===== src/rtl/traffic_light_sequencer_pkg.sv =====
`default_nettype none
// ============================================================================
//  Module   : tl_pkg
//  Brief    : State encoding, lamp encodings and duration lookup shared by
//             the traffic light sequencer and its timer interface stage.
//  Revision : 1.0
// ============================================================================
package tl_pkg;

    typedef enum logic [3:0] {
        MAIN_GREEN  = 4'd0,
        MAIN_YELLOW = 4'd1,
        ALL_RED_M   = 4'd2,
        SIDE_GREEN  = 4'd3,
        SIDE_YELLOW = 4'd4,
        ALL_RED_S   = 4'd5,
        PED_WALK    = 4'd6,
        FLASH_ON    = 4'd7,
        FLASH_OFF   = 4'd8
    } tlState_e;

    // Lamp order is {red, yellow, green}
    localparam logic [2:0] RED = 3'b100;
    localparam logic [2:0] YEL = 3'b010;
    localparam logic [2:0] GRN = 3'b001;
    localparam logic [2:0] OFF = 3'b000;

    function automatic int unsigned stateDuration(
        input tlState_e    s,
        input int unsigned tMainGreen,
        input int unsigned tSideGreen,
        input int unsigned tYellow,
        input int unsigned tAllRed,
        input int unsigned tWalk,
        input int unsigned tFlash
    );
        case (s)
            MAIN_GREEN:              return tMainGreen;
            SIDE_GREEN:              return tSideGreen;
            MAIN_YELLOW, SIDE_YELLOW: return tYellow;
            PED_WALK:                return tWalk;
            FLASH_ON, FLASH_OFF:     return tFlash;
            default:                 return tAllRed;
        endcase
    endfunction

endpackage
`default_nettype wire


===== src/rtl/traffic_light_sequencer_if.sv =====
`default_nettype none
// ============================================================================
//  Module   : traffic_light_sequencer_if
//  Brief    : Handshake bundle between the sequencer and the seconds timer.
//  Revision : 1.0
// ============================================================================
interface traffic_light_sequencer_if #(
    parameter int TW = 7
);
    logic          start_counting;
    logic [TW-1:0] seconds_to_count;
    logic          time_finished;

    modport master (
        output start_counting,
        output seconds_to_count,
        input  time_finished
    );

    modport slave (
        input  start_counting,
        input  seconds_to_count,
        output time_finished
    );
endinterface
`default_nettype wire


===== src/rtl/traffic_light_sequencer_timer_if.sv =====
`default_nettype none
// ============================================================================
//  Module   : tl_timer_if
//  Brief    : Start-pulse generator, interval register and arming counter
//             that shields the FSM from a stale time_finished after restart.
//  Revision : 1.0
// ============================================================================
module tl_timer_if #(
    parameter int          TW            = 7,
    parameter int unsigned RESET_SECONDS = 1
) (
    input  wire logic          clk,
    input  wire logic          rst_n,
    input  wire logic          stateEntry,
    input  wire logic [TW-1:0] entrySeconds,
    output logic               armed,
    traffic_light_sequencer_if.master timerBus
);

    logic          r_start;
    logic [TW-1:0] r_seconds;
    logic [1:0]    r_armCnt;
    logic          r_armed;

    // armed rises two cycles after the start pulse, when the timer output is fresh
    always_ff @(posedge clk or negedge rst_n) begin
        if (!rst_n) begin
            r_start   <= 1'b0;
            r_seconds <= TW'(RESET_SECONDS);
            r_armCnt  <= 2'd0;
            r_armed   <= 1'b0;
        end else begin
            r_start <= stateEntry;
            if (stateEntry) begin
                r_seconds <= entrySeconds;
                r_armCnt  <= 2'd0;
                r_armed   <= 1'b0;
            end else begin
                if (r_armCnt != 2'd2) begin
                    r_armCnt <= r_armCnt + 2'd1;
                end
                if (r_armCnt == 2'd1) begin
                    r_armed <= 1'b1;
                end
            end
        end
    end

    assign timerBus.start_counting   = r_start;
    assign timerBus.seconds_to_count = r_seconds;
    assign armed                     = r_armed;

endmodule
`default_nettype wire


===== src/rtl/traffic_light_sequencer.sv =====
`default_nettype none
// ============================================================================
//  Module   : traffic_light_sequencer
//  Brief    : Two-road intersection controller with pedestrian phase and
//             flashing-yellow standby, driving an external seconds timer.
//  Revision : 1.0
// ============================================================================
module traffic_light_sequencer
    import tl_pkg::*;
#(
    parameter int unsigned T_MAIN_GREEN = 30,
    parameter int unsigned T_SIDE_GREEN = 20,
    parameter int unsigned T_YELLOW     = 3,
    parameter int unsigned T_ALL_RED    = 1,
    parameter int unsigned T_WALK       = 10,
    parameter int unsigned T_FLASH      = 1,
    parameter int          TW           = 7
) (
    input  wire logic clk,
    input  wire logic rst_n,
    input  wire logic enable,
    input  wire logic ped_req,
    traffic_light_sequencer_if.master timerBus,
    output logic [2:0] main_light,
    output logic [2:0] side_light,
    output logic       walk,
    output logic       ped_pending
);

    localparam int unsigned c_LIMIT = 32'd1 << TW;

    if (T_MAIN_GREEN < 1 || T_MAIN_GREEN >= c_LIMIT ||
        T_SIDE_GREEN < 1 || T_SIDE_GREEN >= c_LIMIT ||
        T_YELLOW     < 1 || T_YELLOW     >= c_LIMIT ||
        T_ALL_RED    < 1 || T_ALL_RED    >= c_LIMIT ||
        T_WALK       < 1 || T_WALK       >= c_LIMIT ||
        T_FLASH      < 1 || T_FLASH      >= c_LIMIT) begin : g_durationCheck
        $error("traffic_light_sequencer: every T_* must be >= 1 and fit in TW bits");
    end

    tlState_e      r_state;
    tlState_e      w_nextState;
    logic          r_entryPending;
    logic          r_pedPending;
    logic          w_armed;
    logic          w_done;
    logic          w_isFlash;
    logic          w_stateEntry;
    logic [2:0]    w_mainLight;
    logic [2:0]    w_sideLight;
    logic          w_walk;
    logic [TW-1:0] w_entrySeconds;

    // r_entryPending forces a start pulse on the first edge after reset release
    always_ff @(posedge clk or negedge rst_n) begin
        if (!rst_n) begin
            r_state        <= ALL_RED_M;
            r_entryPending <= 1'b1;
            r_pedPending   <= 1'b0;
        end else begin
            r_state        <= w_nextState;
            r_entryPending <= 1'b0;
            if (w_stateEntry && (w_nextState == PED_WALK)) begin
                r_pedPending <= 1'b0;
            end else if (ped_req) begin
                r_pedPending <= 1'b1;
            end
        end
    end

    always_comb begin
        w_nextState = r_state;
        w_mainLight = RED;
        w_sideLight = RED;
        w_walk      = 1'b0;
        w_done      = w_armed && timerBus.time_finished;
        w_isFlash   = (r_state == FLASH_ON) || (r_state == FLASH_OFF);

        case (r_state)
            MAIN_GREEN: begin
                w_mainLight = GRN;
                if (w_done) w_nextState = MAIN_YELLOW;
            end
            MAIN_YELLOW: begin
                w_mainLight = YEL;
                if (w_done) w_nextState = ALL_RED_M;
            end
            ALL_RED_M: begin
                // a request arriving in the completing cycle still wins the walk phase
                if (w_done) w_nextState = (r_pedPending || ped_req) ? PED_WALK : SIDE_GREEN;
            end
            SIDE_GREEN: begin
                w_sideLight = GRN;
                if (w_done) w_nextState = SIDE_YELLOW;
            end
            SIDE_YELLOW: begin
                w_sideLight = YEL;
                if (w_done) w_nextState = ALL_RED_S;
            end
            ALL_RED_S: begin
                if (w_done) w_nextState = MAIN_GREEN;
            end
            PED_WALK: begin
                w_walk = 1'b1;
                if (w_done) w_nextState = SIDE_GREEN;
            end
            FLASH_ON: begin
                w_mainLight = YEL;
                w_sideLight = YEL;
                if (w_done) w_nextState = FLASH_OFF;
            end
            FLASH_OFF: begin
                w_mainLight = OFF;
                w_sideLight = OFF;
                if (w_done) w_nextState = FLASH_ON;
            end
            default: w_nextState = ALL_RED_M;
        endcase

        // The enable input overrides any timer-driven move
        if (w_isFlash) begin
            if (enable) w_nextState = ALL_RED_M;
        end else if (!enable) begin
            w_nextState = FLASH_ON;
        end

        w_stateEntry   = r_entryPending || (w_nextState != r_state);
        w_entrySeconds = TW'(stateDuration(w_nextState, T_MAIN_GREEN, T_SIDE_GREEN,
                                           T_YELLOW, T_ALL_RED, T_WALK, T_FLASH));
    end

    tl_timer_if #(
        .TW            (TW),
        .RESET_SECONDS (T_ALL_RED)
    ) u_timerIf (
        .clk          (clk),
        .rst_n        (rst_n),
        .stateEntry   (w_stateEntry),
        .entrySeconds (w_entrySeconds),
        .armed        (w_armed),
        .timerBus     (timerBus)
    );

    assign main_light  = w_mainLight;
    assign side_light  = w_sideLight;
    assign walk        = w_walk;
    assign ped_pending = r_pedPending;

endmodule
`default_nettype wire

===== src/flat_wrapper.sv =====
// flat-port wrapper written by rule: the top's interface ports become plain ports
module traffic_light_sequencer_flat import tl_pkg::*;
#(
    parameter int unsigned T_MAIN_GREEN = 30,
    parameter int unsigned T_SIDE_GREEN = 20,
    parameter int unsigned T_YELLOW     = 3,
    parameter int unsigned T_ALL_RED    = 1,
    parameter int unsigned T_WALK       = 10,
    parameter int unsigned T_FLASH      = 1,
    parameter int          TW           = 7
)
  (clk, rst_n, enable, ped_req, main_light, side_light, walk, ped_pending, timerBus_start_counting, timerBus_seconds_to_count, timerBus_time_finished);
  traffic_light_sequencer_if #(.TW(TW)) timerBus_i ();
  input  wire logic clk;
  input  wire logic rst_n;
  input  wire logic enable;
  input  wire logic ped_req;
  output logic [2:0] main_light;
  output logic [2:0] side_light;
  output logic walk;
  output logic ped_pending;
  output wire logic [$bits(timerBus_i.start_counting)-1:0] timerBus_start_counting;
  output wire logic [$bits(timerBus_i.seconds_to_count)-1:0] timerBus_seconds_to_count;
  input wire logic [$bits(timerBus_i.time_finished)-1:0] timerBus_time_finished;
  assign timerBus_start_counting = timerBus_i.start_counting;
  assign timerBus_seconds_to_count = timerBus_i.seconds_to_count;
  assign timerBus_i.time_finished = timerBus_time_finished;
  traffic_light_sequencer #(.T_MAIN_GREEN(T_MAIN_GREEN), .T_SIDE_GREEN(T_SIDE_GREEN), .T_YELLOW(T_YELLOW), .T_ALL_RED(T_ALL_RED), .T_WALK(T_WALK), .T_FLASH(T_FLASH), .TW(TW)) u_core (.clk(clk), .rst_n(rst_n), .enable(enable), .ped_req(ped_req), .timerBus(timerBus_i), .main_light(main_light), .side_light(side_light), .walk(walk), .ped_pending(ped_pending));
endmodule

===== config.mk =====
export PLATFORM = ihp-sg13g2
export DESIGN_NAME = traffic_light_sequencer_flat
export DESIGN_NICKNAME = d
export VERILOG_FILES = /design/src/rtl/traffic_light_sequencer_pkg.sv /design/src/rtl/traffic_light_sequencer_if.sv /design/src/rtl/traffic_light_sequencer_timer_if.sv /design/src/rtl/traffic_light_sequencer.sv /design/src/flat_wrapper.sv
export SDC_FILE = /design/constraint.sdc
export NUM_CORES = 1
export LEC_CHECK = 0
export BUFFER_PORTS_ARGS = -buffer_cell sg13g2_buf_1
export CAP_MARGIN = 20
export CORE_ASPECT_RATIO = 1.25
export CORE_MARGIN = 20
export CORE_UTILIZATION = 25
export DETAILED_ROUTE_END_ITERATION = 10
export PLACE_DENSITY = 0.42
export SLEW_MARGIN = 20
export SYNTH_ARGS = -nofsm -noshare
export SYNTH_HDL_FRONTEND = slang
export SYNTH_SLANG_ARGS = --single-unit

===== constraint.sdc =====
create_clock -name clk -period 1.7 [get_ports clk]
set_clock_uncertainty 0.2 [all_clocks]
set_input_delay 0.34 -clock clk [delete_from_list [all_inputs] [get_ports clk]]
set_output_delay 0.34 -clock clk [all_outputs]
set_load 0.01 [all_outputs]

==> results.sh, run 1 <==
export IMPL_viasPerCell=5.52
export IMPL_holdCritStartpoint="u_core.u_timerIf.r_armCnt[1]"
export IMPL_start_util_pct=26.8
export IMPL_finalCritPeriodShare_pct=94.6
export IMPL_wl_metal4_um=31
export IMPL_grt_max_degree=9
export IMPL_die_width_um=114
export IMPL_rr_startpoint="u_core.r_state[0]"
export IMPL_place_ws_ns=-0.0538
export IMPL_ys_flop_type="dfrbpq_1"
export IMPL_setup_viol=0
export IMPL_seq_area_frac_synth_pct=39.8
export IMPL_antenna_left=0
export IMPL_drv_fanout=0
export IMPL_fin_util_pct=30.4
export IMPL_r2r_end="u_core.u_timerIf.timerBus.seconds_to_count[1]"
export IMPL_htreeDepth=1
export IMPL_setup_slack_ns=0.0912
export IMPL_slew_viol_final=0
export IMPL_hold_path_class="reg -> reg"
export IMPL_yosysTopAreaCell="dfrbpq_1"
export IMPL_routed_wirelength_um=3400
export IMPL_synth_compound_area_share_pct=10.8
export IMPL_drc=0
export IMPL_hold_path_endpoint="u_core.u_timerIf.r_armCnt[0]"
export IMPL_ys_seq_elements=14
export IMPL_yosys_top_cells_area="dfrbpq_1 40%, mux2_1 6.3%, buf_16 5.3%, nor2_1 5.1%, a21oi_1 4.2%"
export IMPL_core_area_um2=6430
export IMPL_syn_area_per_cell_um2=16.1
export IMPL_cts_buffer_depth=2
export IMPL_dr_first_iter_drc_count=27
export IMPL_worstSetupPathType="reg -> reg"
export IMPL_ir_drop_uv=2990
export IMPL_outcome="finished clean"
export IMPL_multi_input_area_um2=824
export IMPL_cts_sinks=14
export IMPL_synthSimpleGateAreaFrac_pct=22.1
export IMPL_drt_first_pass_iters=4
export IMPL_area_growth_pct=13.3
export IMPL_grt_pass1_vias=830
export IMPL_syn_area_um2=1720
export IMPL_worstPathArrival_ns=1.47
export IMPL_synth_comb_area_leader="simple AND/OR/NAND/NOR gates"
export IMPL_finalCriticalPeriod_ns=1.61
export IMPL_worst_setup_path_start_kind="flop"
export IMPL_endpoint_kind="flop"
export IMPL_cts_buffers=3
export IMPL_overflow=0
export IMPL_metal3RoutedLength_um=1540
export IMPL_die_h_um=133
export IMPL_leakage_uw=0.283
export IMPL_postCtsHoldBufs=0
export IMPL_antenna_found_initial=0
export IMPL_layout_cells_non_filler=145
export IMPL_fmax_mhz=622
export IMPL_ctsRootBufferMaster="buf_4"
export IMPL_worstSkewPairLatency_ns=0.18
export IMPL_power_density_nw_per_um2=714
export IMPL_synthCells=107
export IMPL_path_clk_slew_ns=0.05
export IMPL_path_max_fanout=8
export IMPL_portBuffers=18
export IMPL_io_pins=21
export IMPL_finalHoldViolations=0
export IMPL_holdPathStages=1
export IMPL_gp_congestion=0.504
export IMPL_tritoncts="built"
export IMPL_dieArea_um2=15200
export IMPL_fin_nets=152
export IMPL_rsz0062_at_grt="false"
export IMPL_taps=0
export IMPL_grt_usage_pct=3.16
export IMPL_n_antenna_cell=0
export IMPL_grt_pass1_wl_um=5210
export IMPL_layout_drive_gt1_share_pct=14.5
export IMPL_yosys_warnings=1
export IMPL_synthXorXnorAreaFrac_pct=6.74
export IMPL_wl_per_cell_um=23.5
export IMPL_regArea_um2=691
export IMPL_ys_types=31
export IMPL_rows=23
export IMPL_netlist_area_leader_share_pct=39.8
export IMPL_synthMuxAreaShare_pct=7.48
export IMPL_crit_required_ns=1.57
export IMPL_placed_cells=138
export IMPL_num_vias=801
export IMPL_drv_cap=0
export IMPL_hpwlAfterDp_um=2710
export IMPL_max_slew_margin_rel_pct=92.7
export IMPL_reg2reg_depth=9
export IMPL_final_fill_count=452
export IMPL_metal2_length_um=1840
export IMPL_worst_pin_slew_ns=0.182
export IMPL_r2r_slack_ns=0.09
==> state kept, by name (all words and copies together) (netlist names) <==
name / cells
u_core.r_state: 4
u_core.u_timerIf.timerBus.seconds_to_count: 4
u_core.u_timerIf.r_armCnt: 2
u_core.ped_pending: 1
u_core.r_entryPending: 1
u_core.u_timerIf.armed: 1
u_core.u_timerIf.timerBus.start_counting: 1
==> Yosys cell counts, types with 2 or more instances <==
cell      number
nor2_1        12
dfrbpq_1      14
buf_16         2
buf_4          2
a22oi_1        4
nand2b_1       4
nor3_1         5
mux2_1         6
nand2_1        3
and2_1         3
o21ai_1        3
inv_1          8
buf_1          3
a21oi_1        8
a21oi_2        3
nor2b_1        3
nand3_1        4
xor2_1         3
xnor2_1        5
==> per-stage QoR <==
| step | setup TNS, ns | hold WS [ns] | power, uW | area [um^2] |
|---|---|---|---|---|
| 2_1_floorplan | 0 | 0.0560 | 1090 | 1730 |
| 6_report | 0 | 0.0859 | 1390 | 1950 |
| 5_1_grt | 0 | 0.102 | 1470 | 1950 |
| 3_3_place_gp | -0.218 | 0.0694 | 1230 | 1860 |
| 3_5_place_dp | -0.193 | 0.0759 | 1230 | 1860 |
| 4_1_cts | 0 | 0.0890 | 1380 | 1920 |
==> kinds of logic (layout without fill, tap and decap cells) <==
logic type,count (synthesis),after routing
buffers and inverters,16,53
xor gates and xnor gates,8,8
AOI/OAI and AO/OA,18,18
and+or+nand+nor,42,42
other,2,3
DFF,14,14
muxes,7,7
==> where the power goes <==
part | internal [uW] | switching, uW
sequential | 576 | 50.6
clock | 65.2 | 67.5
combinational | 309 | 323
total | 951 | 441
==> placed cells by master, fill, tap and decap left out, types with 4 or more instances in the layout <==
master,Yosys,final
nand2b_1,4,4
inv_1,8,8
buf_4,2,5
mux2_1,6,6
a21oi_1,8,8
xnor2_1,5,5
nor3_1,5,4
buf_1,3,36
nand3_1,4,4
dfrbpq_1,14,11
buf_2,0,4
nor2_1,12,12
a22oi_1,4,4
==> area by class of cell <==
cell class,instances,area share (%)
multi-input combinational,75,42.2
sequential,14,35.4
timing repair buffer,42,16.7
clock buffer,3,2.23
inverter,8,2.23
tie,3,1.12
==> what timing repair did <==
action | CTS | global route
gates resized for setup | 0 | 7
setup endpoints to repair | 4 | 9
pin swaps | 1 | 2
setup buffers | 2 | 2
==> critical path, stage by stage, from the launching register on <==
cell and delay, ns:
dfrbpq_2 0.23, nor2_1 0.13, a22oi_1 0.08, buf_2 0.11, or2_1 0.11, a21oi_2 0.08
xor2_1 0.07, or4_1 0.22, buf_4 0.11, mux2_1 0.14
==> how the worst max path moves through the flow <==
stage,start,endpoint,depth (start not counted)
2_1_floorplan,ped_req,u_core.u_timerIf.timerBus.seconds_to_count[3],8
3_3_place_gp,timerBus_time_finished,u_core.u_timerIf.timerBus.seconds_to_count[2],9
3_5_place_dp,timerBus_time_finished,u_core.u_timerIf.timerBus.seconds_to_count[2],9
4_1_cts,u_core.r_state[0],u_core.u_timerIf.timerBus.seconds_to_count[3],8
5_1_grt,u_core.r_state[0],u_core.u_timerIf.timerBus.seconds_to_count[2],9
6_report,u_core.r_state[0],u_core.u_timerIf.timerBus.seconds_to_count[1],9
==> routing by layer <==
metal,share of wire (%),track usage [%],vias to the layer above
Metal1,-,-,441
Metal2,54,7.84,350
Metal3,45,5.09,10
Metal4,0.91,0,0
Metal5,0,0,-
(Power assumes the default switching activity.)
==> run 2: changes to the inputs <==
--- a/config.mk
+++ b/config.mk
@@ -11,6 +11,7 @@
 export CORE_MARGIN = 20
 export CORE_UTILIZATION = 25
 export DETAILED_ROUTE_END_ITERATION = 10
+export MAX_ROUTING_LAYER = Metal4
 export PLACE_DENSITY = 0.42
 export SLEW_MARGIN = 20
 export SYNTH_ARGS = -nofsm -noshare
==> run 2 against run 1 <==
  * Via count decreased by 0.62%
  * Highest routed layer unchanged
  * First-iteration DRC count up 22%
  * Worst hold slack got worse by 0.00094 ns
  * Clock power hardly changed
  * Largest power group unchanged
  * Setup slack improved by 0.0028 ns
  * Critical path depth unchanged
  * Cell area unchanged
==> results.sh, run 2 (synthesis results as in run 1) <==
export IMPL_fin_nets=152
export IMPL_area_growth_pct=13.3
export IMPL_worstPathArrival_ns=1.47
export IMPL_regArea_um2=691
export IMPL_overflow=0
export IMPL_setup_viol=0
export IMPL_slew_viol_final=0
export IMPL_grt_pass1_vias=835
export IMPL_wl_per_cell_um=23.5
export IMPL_final_fill_count=452
export IMPL_start_util_pct=26.8
export IMPL_grt_max_degree=9
export IMPL_finalHoldViolations=0
export IMPL_dieArea_um2=15200
export IMPL_gp_congestion=0.622
export IMPL_rows=23
export IMPL_path_clk_slew_ns=0.05
export IMPL_worstSkewPairLatency_ns=0.18
export IMPL_worstSetupPathType="reg -> reg"
export IMPL_taps=0
export IMPL_cts_buffers=3
export IMPL_layout_common_cells="36 x buf_1, 12 x nor2_1, 11 x dfrbpq_1, 8 x inv_1, 8 x a21oi_1"
export IMPL_tritoncts="built"
export IMPL_layout_drive_gt1_share_pct=14.5
export IMPL_cts_buffer_depth=2
export IMPL_io_pins=21
export IMPL_core_area_um2=6430
export IMPL_placed_cells=138
export IMPL_crit_required_ns=1.56
export IMPL_num_vias=796
export IMPL_drc=0
export IMPL_ctsRootBufferMaster="buf_4"
export IMPL_outcome="finished clean"
export IMPL_die_width_um=114
export IMPL_finalCritPeriodShare_pct=94.5
export IMPL_power_density_nw_per_um2=713
export IMPL_routed_wirelength_um=3410
export IMPL_postCtsHoldBufs=0
export IMPL_endpoint_kind="flop"
export IMPL_drv_fanout=0
export IMPL_final_common_cell="buf_1"
export IMPL_drt_first_pass_iters=4
export IMPL_viasPerCell=5.49
export IMPL_fmax_mhz=623
export IMPL_max_slew_margin_rel_pct=92.4
export IMPL_antenna_found_initial=0
export IMPL_htreeDepth=1
export IMPL_worst_pin_slew_ns=0.190
export IMPL_portBuffers=18
export IMPL_n_antenna_cell=0
export IMPL_hpwlAfterDp_um=2710
export IMPL_layout_cells_non_filler=145
export IMPL_multi_input_area_um2=824
export IMPL_path_max_fanout=8
export IMPL_finalCriticalPeriod_ns=1.61
export IMPL_dr_first_iter_drc_count=33
export IMPL_die_h_um=133
export IMPL_hold_path_class="reg -> reg"
export IMPL_leakage_uw=0.283
export IMPL_grt_pass1_wl_um=5240
export IMPL_grt_usage_pct=4.38
export IMPL_dpl_cell_area_um2=1860
export IMPL_fin_area_um2=1950
export IMPL_worst_setup_path_start_kind="flop"
export IMPL_cts_sinks=14
export IMPL_antenna_left=0
export IMPL_finalPower_uw=1390
export IMPL_drv_cap=0
export IMPL_ir_drop_uv=3000
[run 2: cell counts in the layout (fill, tap and decap cells not counted)]
No cell type changed its count.
[run 2: final timing paths]
check	start	to	slack (ns)	depth (start not counted)
worst max-delay path	u_core.r_state[0]	u_core.u_timerIf.timerBus.seconds_to_count[3]	0.09	9
worst min-delay path	u_core.u_timerIf.r_armCnt[1]	u_core.u_timerIf.r_armCnt[0]	0.08	1
worst max register to register	u_core.r_state[0]	u_core.u_timerIf.timerBus.seconds_to_count[3]	0.09	9
worst min register to register	u_core.u_timerIf.r_armCnt[1]	u_core.u_timerIf.r_armCnt[0]	0.08	1
max in group asynchronous	rst_n	u_core.r_entryPending	0.82	2
min in group asynchronous	rst_n	u_core.u_timerIf.timerBus.start_counting	0.28	1
[run 2: per-stage QoR]
stage / utilization (%) / setup slack [ns] / setup TNS, ns / hold slack (ns)
6_report: 30.4 / 0.0940 / 0 / 0.0849
3_3_place_gp: 28.9 / -0.0511 / -0.218 / 0.0694
3_5_place_dp: 28.9 / -0.0538 / -0.193 / 0.0759
5_1_grt: 30.4 / -0.000823 / -0.000823 / 0.102
4_1_cts: 29.8 / 0.00213 / 0 / 0.0890
2_1_floorplan: - / 0.0515 / 0 / 0.0560
[run 2: repair_timing]
item | 4_1_cts | 5_1_grt
resized for setup | 0 | 7
hold endpoints to repair | 0 | 0
setup buffers | 2 | 2
pin swaps | 1 | 2
setup endpoints to repair | 4 | 9
[run 2: layout make-up]
| class | instances | area share [%] |
|---|---|---|
| Multi-Input combinational cell | 75 | 42.2 |
| Tie cell | 3 | 1.12 |
| Timing Repair Buffer | 42 | 16.7 |
| Sequential cell | 14 | 35.4 |
| Clock buffer | 3 | 2.23 |
| Inverter | 8 | 2.23 |
[run 2: power by group]
group / internal, uW / switching [uW]
Sequential: 576 / 49.9
Combinational: 310 / 324
Clock: 65.1 / 65.3
[run 2: layer usage]
metal	track usage [%]	part of all wire, %	vias to the layer above	wire, um
Metal5	-	0	-	0
Metal4	0	0.62	0	21
Metal3	5.02	45	6	1540
Metal2	7.96	54	347	1850
Metal1	-	-	443	-
[run 2: critical path, cell delays in order, from the launching register on]
cell and delay, ns:
dfrbpq_2 0.23, nor2_1 0.13, a22oi_1 0.08, buf_2 0.11
or2_1 0.11, a21oi_2 0.08, xor2_1 0.07, or4_1 0.22
buf_4 0.11, mux2_1 0.14
==> run 3: changes to the inputs <==
--- a/config.mk
+++ b/config.mk
@@ -11,9 +11,11 @@
 export CORE_MARGIN = 20
 export CORE_UTILIZATION = 25
 export DETAILED_ROUTE_END_ITERATION = 10
+export GPL_TIMING_DRIVEN = 0
 export MAX_ROUTING_LAYER = Metal4
 export PLACE_DENSITY = 0.42
 export SLEW_MARGIN = 20
 export SYNTH_ARGS = -nofsm -noshare
 export SYNTH_HDL_FRONTEND = slang
 export SYNTH_SLANG_ARGS = --single-unit
+export TNS_END_PERCENT = 100
==> run 3 against run 2 <==
  * The run now ends with negative setup slack unresolved
  * Via count up 22%
  * Sequential share of layout area is 7.0 points lower
  * Die area did not move
  * Worst hold slack improved by 0.0055 ns
  * Sequential power is essentially flat
  * Wire length grew 15%
  * Global-route usage grew 0.69 points
  * Highest routed layer unchanged
==> results.sh, run 3 (synthesis results as in run 1) <==
export IMPL_outcome="finished, violations left"
export IMPL_failed_checks="negative setup slack"
export IMPL_core_area_um2=6430
export IMPL_dpl_cell_area_um2=1910
export IMPL_routed_wirelength_um=3940
export IMPL_dieArea_um2=15200
export IMPL_setup_viol=8
export IMPL_worst_pin_slew_ns=0.240
export IMPL_setup_slack_ns=-0.0705
export IMPL_viasPerCell=5.32
export IMPL_fin_nets=189
export IMPL_ctsRootBufferMaster="buf_4"
export IMPL_worst_setup_path_start_kind="flop"
export IMPL_rows=23
export IMPL_path_clk_slew_ns=0.05
export IMPL_cts_sinks=14
export IMPL_drv_cap=0
export IMPL_antenna_found_initial=0
export IMPL_worstSkewPairLatency_ns=0.17
export IMPL_grt_pass1_vias=1038
export IMPL_dr_first_iter_drc_count=24
export IMPL_finalCritPeriodShare_pct=104
export IMPL_placed_cells=133
export IMPL_drt_first_pass_iters=4
export IMPL_tritoncts="built"
export IMPL_finalPower_uw=1680
export IMPL_start_util_pct=26.8
export IMPL_cts_buffer_depth=2
export IMPL_endpoint_kind="flop"
export IMPL_finalCriticalPeriod_ns=1.77
export IMPL_overflow=0
export IMPL_fin_area_um2=2430
export IMPL_path_max_fanout=8
export IMPL_layout_cells_non_filler=182
export IMPL_layout_drive_gt1_share_pct=21.4
export IMPL_leakage_uw=0.259
export IMPL_fin_util_pct=37.9
export IMPL_rsz0062_at_grt="true"
export IMPL_worstSetupPathType="reg -> reg"
export IMPL_grt_pass1_wl_um=6210
export IMPL_ir_drop_uv=5840
export IMPL_wl_per_cell_um=21.6
export IMPL_portBuffers=18
export IMPL_slew_viol_final=0
export IMPL_final_common_cell="buf_1"
export IMPL_area_growth_pct=41.3
export IMPL_fmax_mhz=565
export IMPL_n_antenna_cell=0
export IMPL_max_slew_margin_rel_pct=90.4
export IMPL_regArea_um2=693
export IMPL_power_density_nw_per_um2=690
export IMPL_final_fill_count=443
export IMPL_io_pins=21
export IMPL_cts_buffers=3
export IMPL_taps=0
export IMPL_drv_fanout=0
export IMPL_htreeDepth=1
export IMPL_hpwlAfterDp_um=2650
export IMPL_crit_required_ns=1.55
export IMPL_finalHoldViolations=0
export IMPL_die_h_um=133
export IMPL_die_width_um=114
export IMPL_num_vias=968
export IMPL_gp_congestion=0.632
export IMPL_multi_input_area_um2=875
export IMPL_grt_max_degree=9
export IMPL_hold_path_class="reg -> reg"
export IMPL_antenna_left=0
export IMPL_holdWs_ns=0.0905
export IMPL_worstPathArrival_ns=1.62
export IMPL_grt_usage_pct=5.08
export IMPL_drc=0
export IMPL_layout_common_cells="67 x buf_1, 10 x dfrbpq_1, 9 x nor2_1, 7 x inv_1, 7 x buf_4"
[run 3: changes by cell type in the layout (fill, tap and decap cells not counted), moves of 3 or more]
cell    change
buf_1      +31
buf_16      +3
nor2_1      -3
nor2_2      +3
nor3_1      -3
nor3_2      +3
[run 3: what timing repair did]
item | 4_1_cts | 5_1_grt
hold buffers | 0 | 0
setup buffers | 42 | 16
hold endpoints to repair | 0 | 0
cloned | 0 | 0
resized for setup | 26 | 10
setup endpoints to repair | 9 | 11
pin swaps | 10 | 10
[run 3: critical path, cell delays in order, from the launching register on]
cell and delay, ns:
dfrbpq_2 0.21, buf_16 0.08, buf_16 0.07, nand2b_2 0.13
nor2b_2 0.10, a21oi_2 0.09, buf_1 0.09, a22oi_1 0.07
buf_2 0.09, xnor2_1 0.08, or4_1 0.20, buf_8 0.11
buf_1 0.07, nor3_2 0.05
[run 3: area by class of cell]
cell class	count	share of cell area, %
tie cells	3	0.895
flip-flops and latches	14	28.5
inverters	8	1.86
repair buffers	72	25.2
plain buffers	7	5.82
clock buffers	3	1.79
multi-input cells	75	35.9
[run 3: metrics by stage]
stage	setup slack [ns]	TNS, ns
CTS	-0.0242	-0.0889
finish	-0.0705	-0.495
global placement	-0.252	-1.88
detailed placement	-0.456	-3.41
floorplan	0.0515	0
global route	-0.164	-1.36
[run 3: where the power goes]
part | internal [uW] | switching, uW
registers | 576 | 48.4
clock network | 65.1 | 64.0
logic | 516 | 409
[run 3: layer usage]
metal / wire (um) / global-route usage [%] / vias up
Metal4: 113 / 0 / 0
Metal1: - / - / 520
Metal5: 0 / - / -
Metal3: 1760 / 5.95 / 17
Metal2: 2060 / 9.05 / 431
[run 3: final timing paths]
path	start	endpoint	slack [ns]	cells past startpoint
worst max register to register	u_core.r_state[2]	u_core.u_timerIf.r_armCnt[0]	-0.07	13
worst min-delay path	u_core.u_timerIf.r_armCnt[1]	u_core.u_timerIf.r_armCnt[0]	0.09	1
min in group asynchronous	rst_n	u_core.r_state[0]	0.35	2
worst max-delay path	u_core.r_state[2]	u_core.u_timerIf.r_armCnt[0]	-0.07	13
worst min register to register	u_core.u_timerIf.r_armCnt[1]	u_core.u_timerIf.r_armCnt[0]	0.09	1
max in group asynchronous	rst_n	u_core.r_entryPending	0.86	2
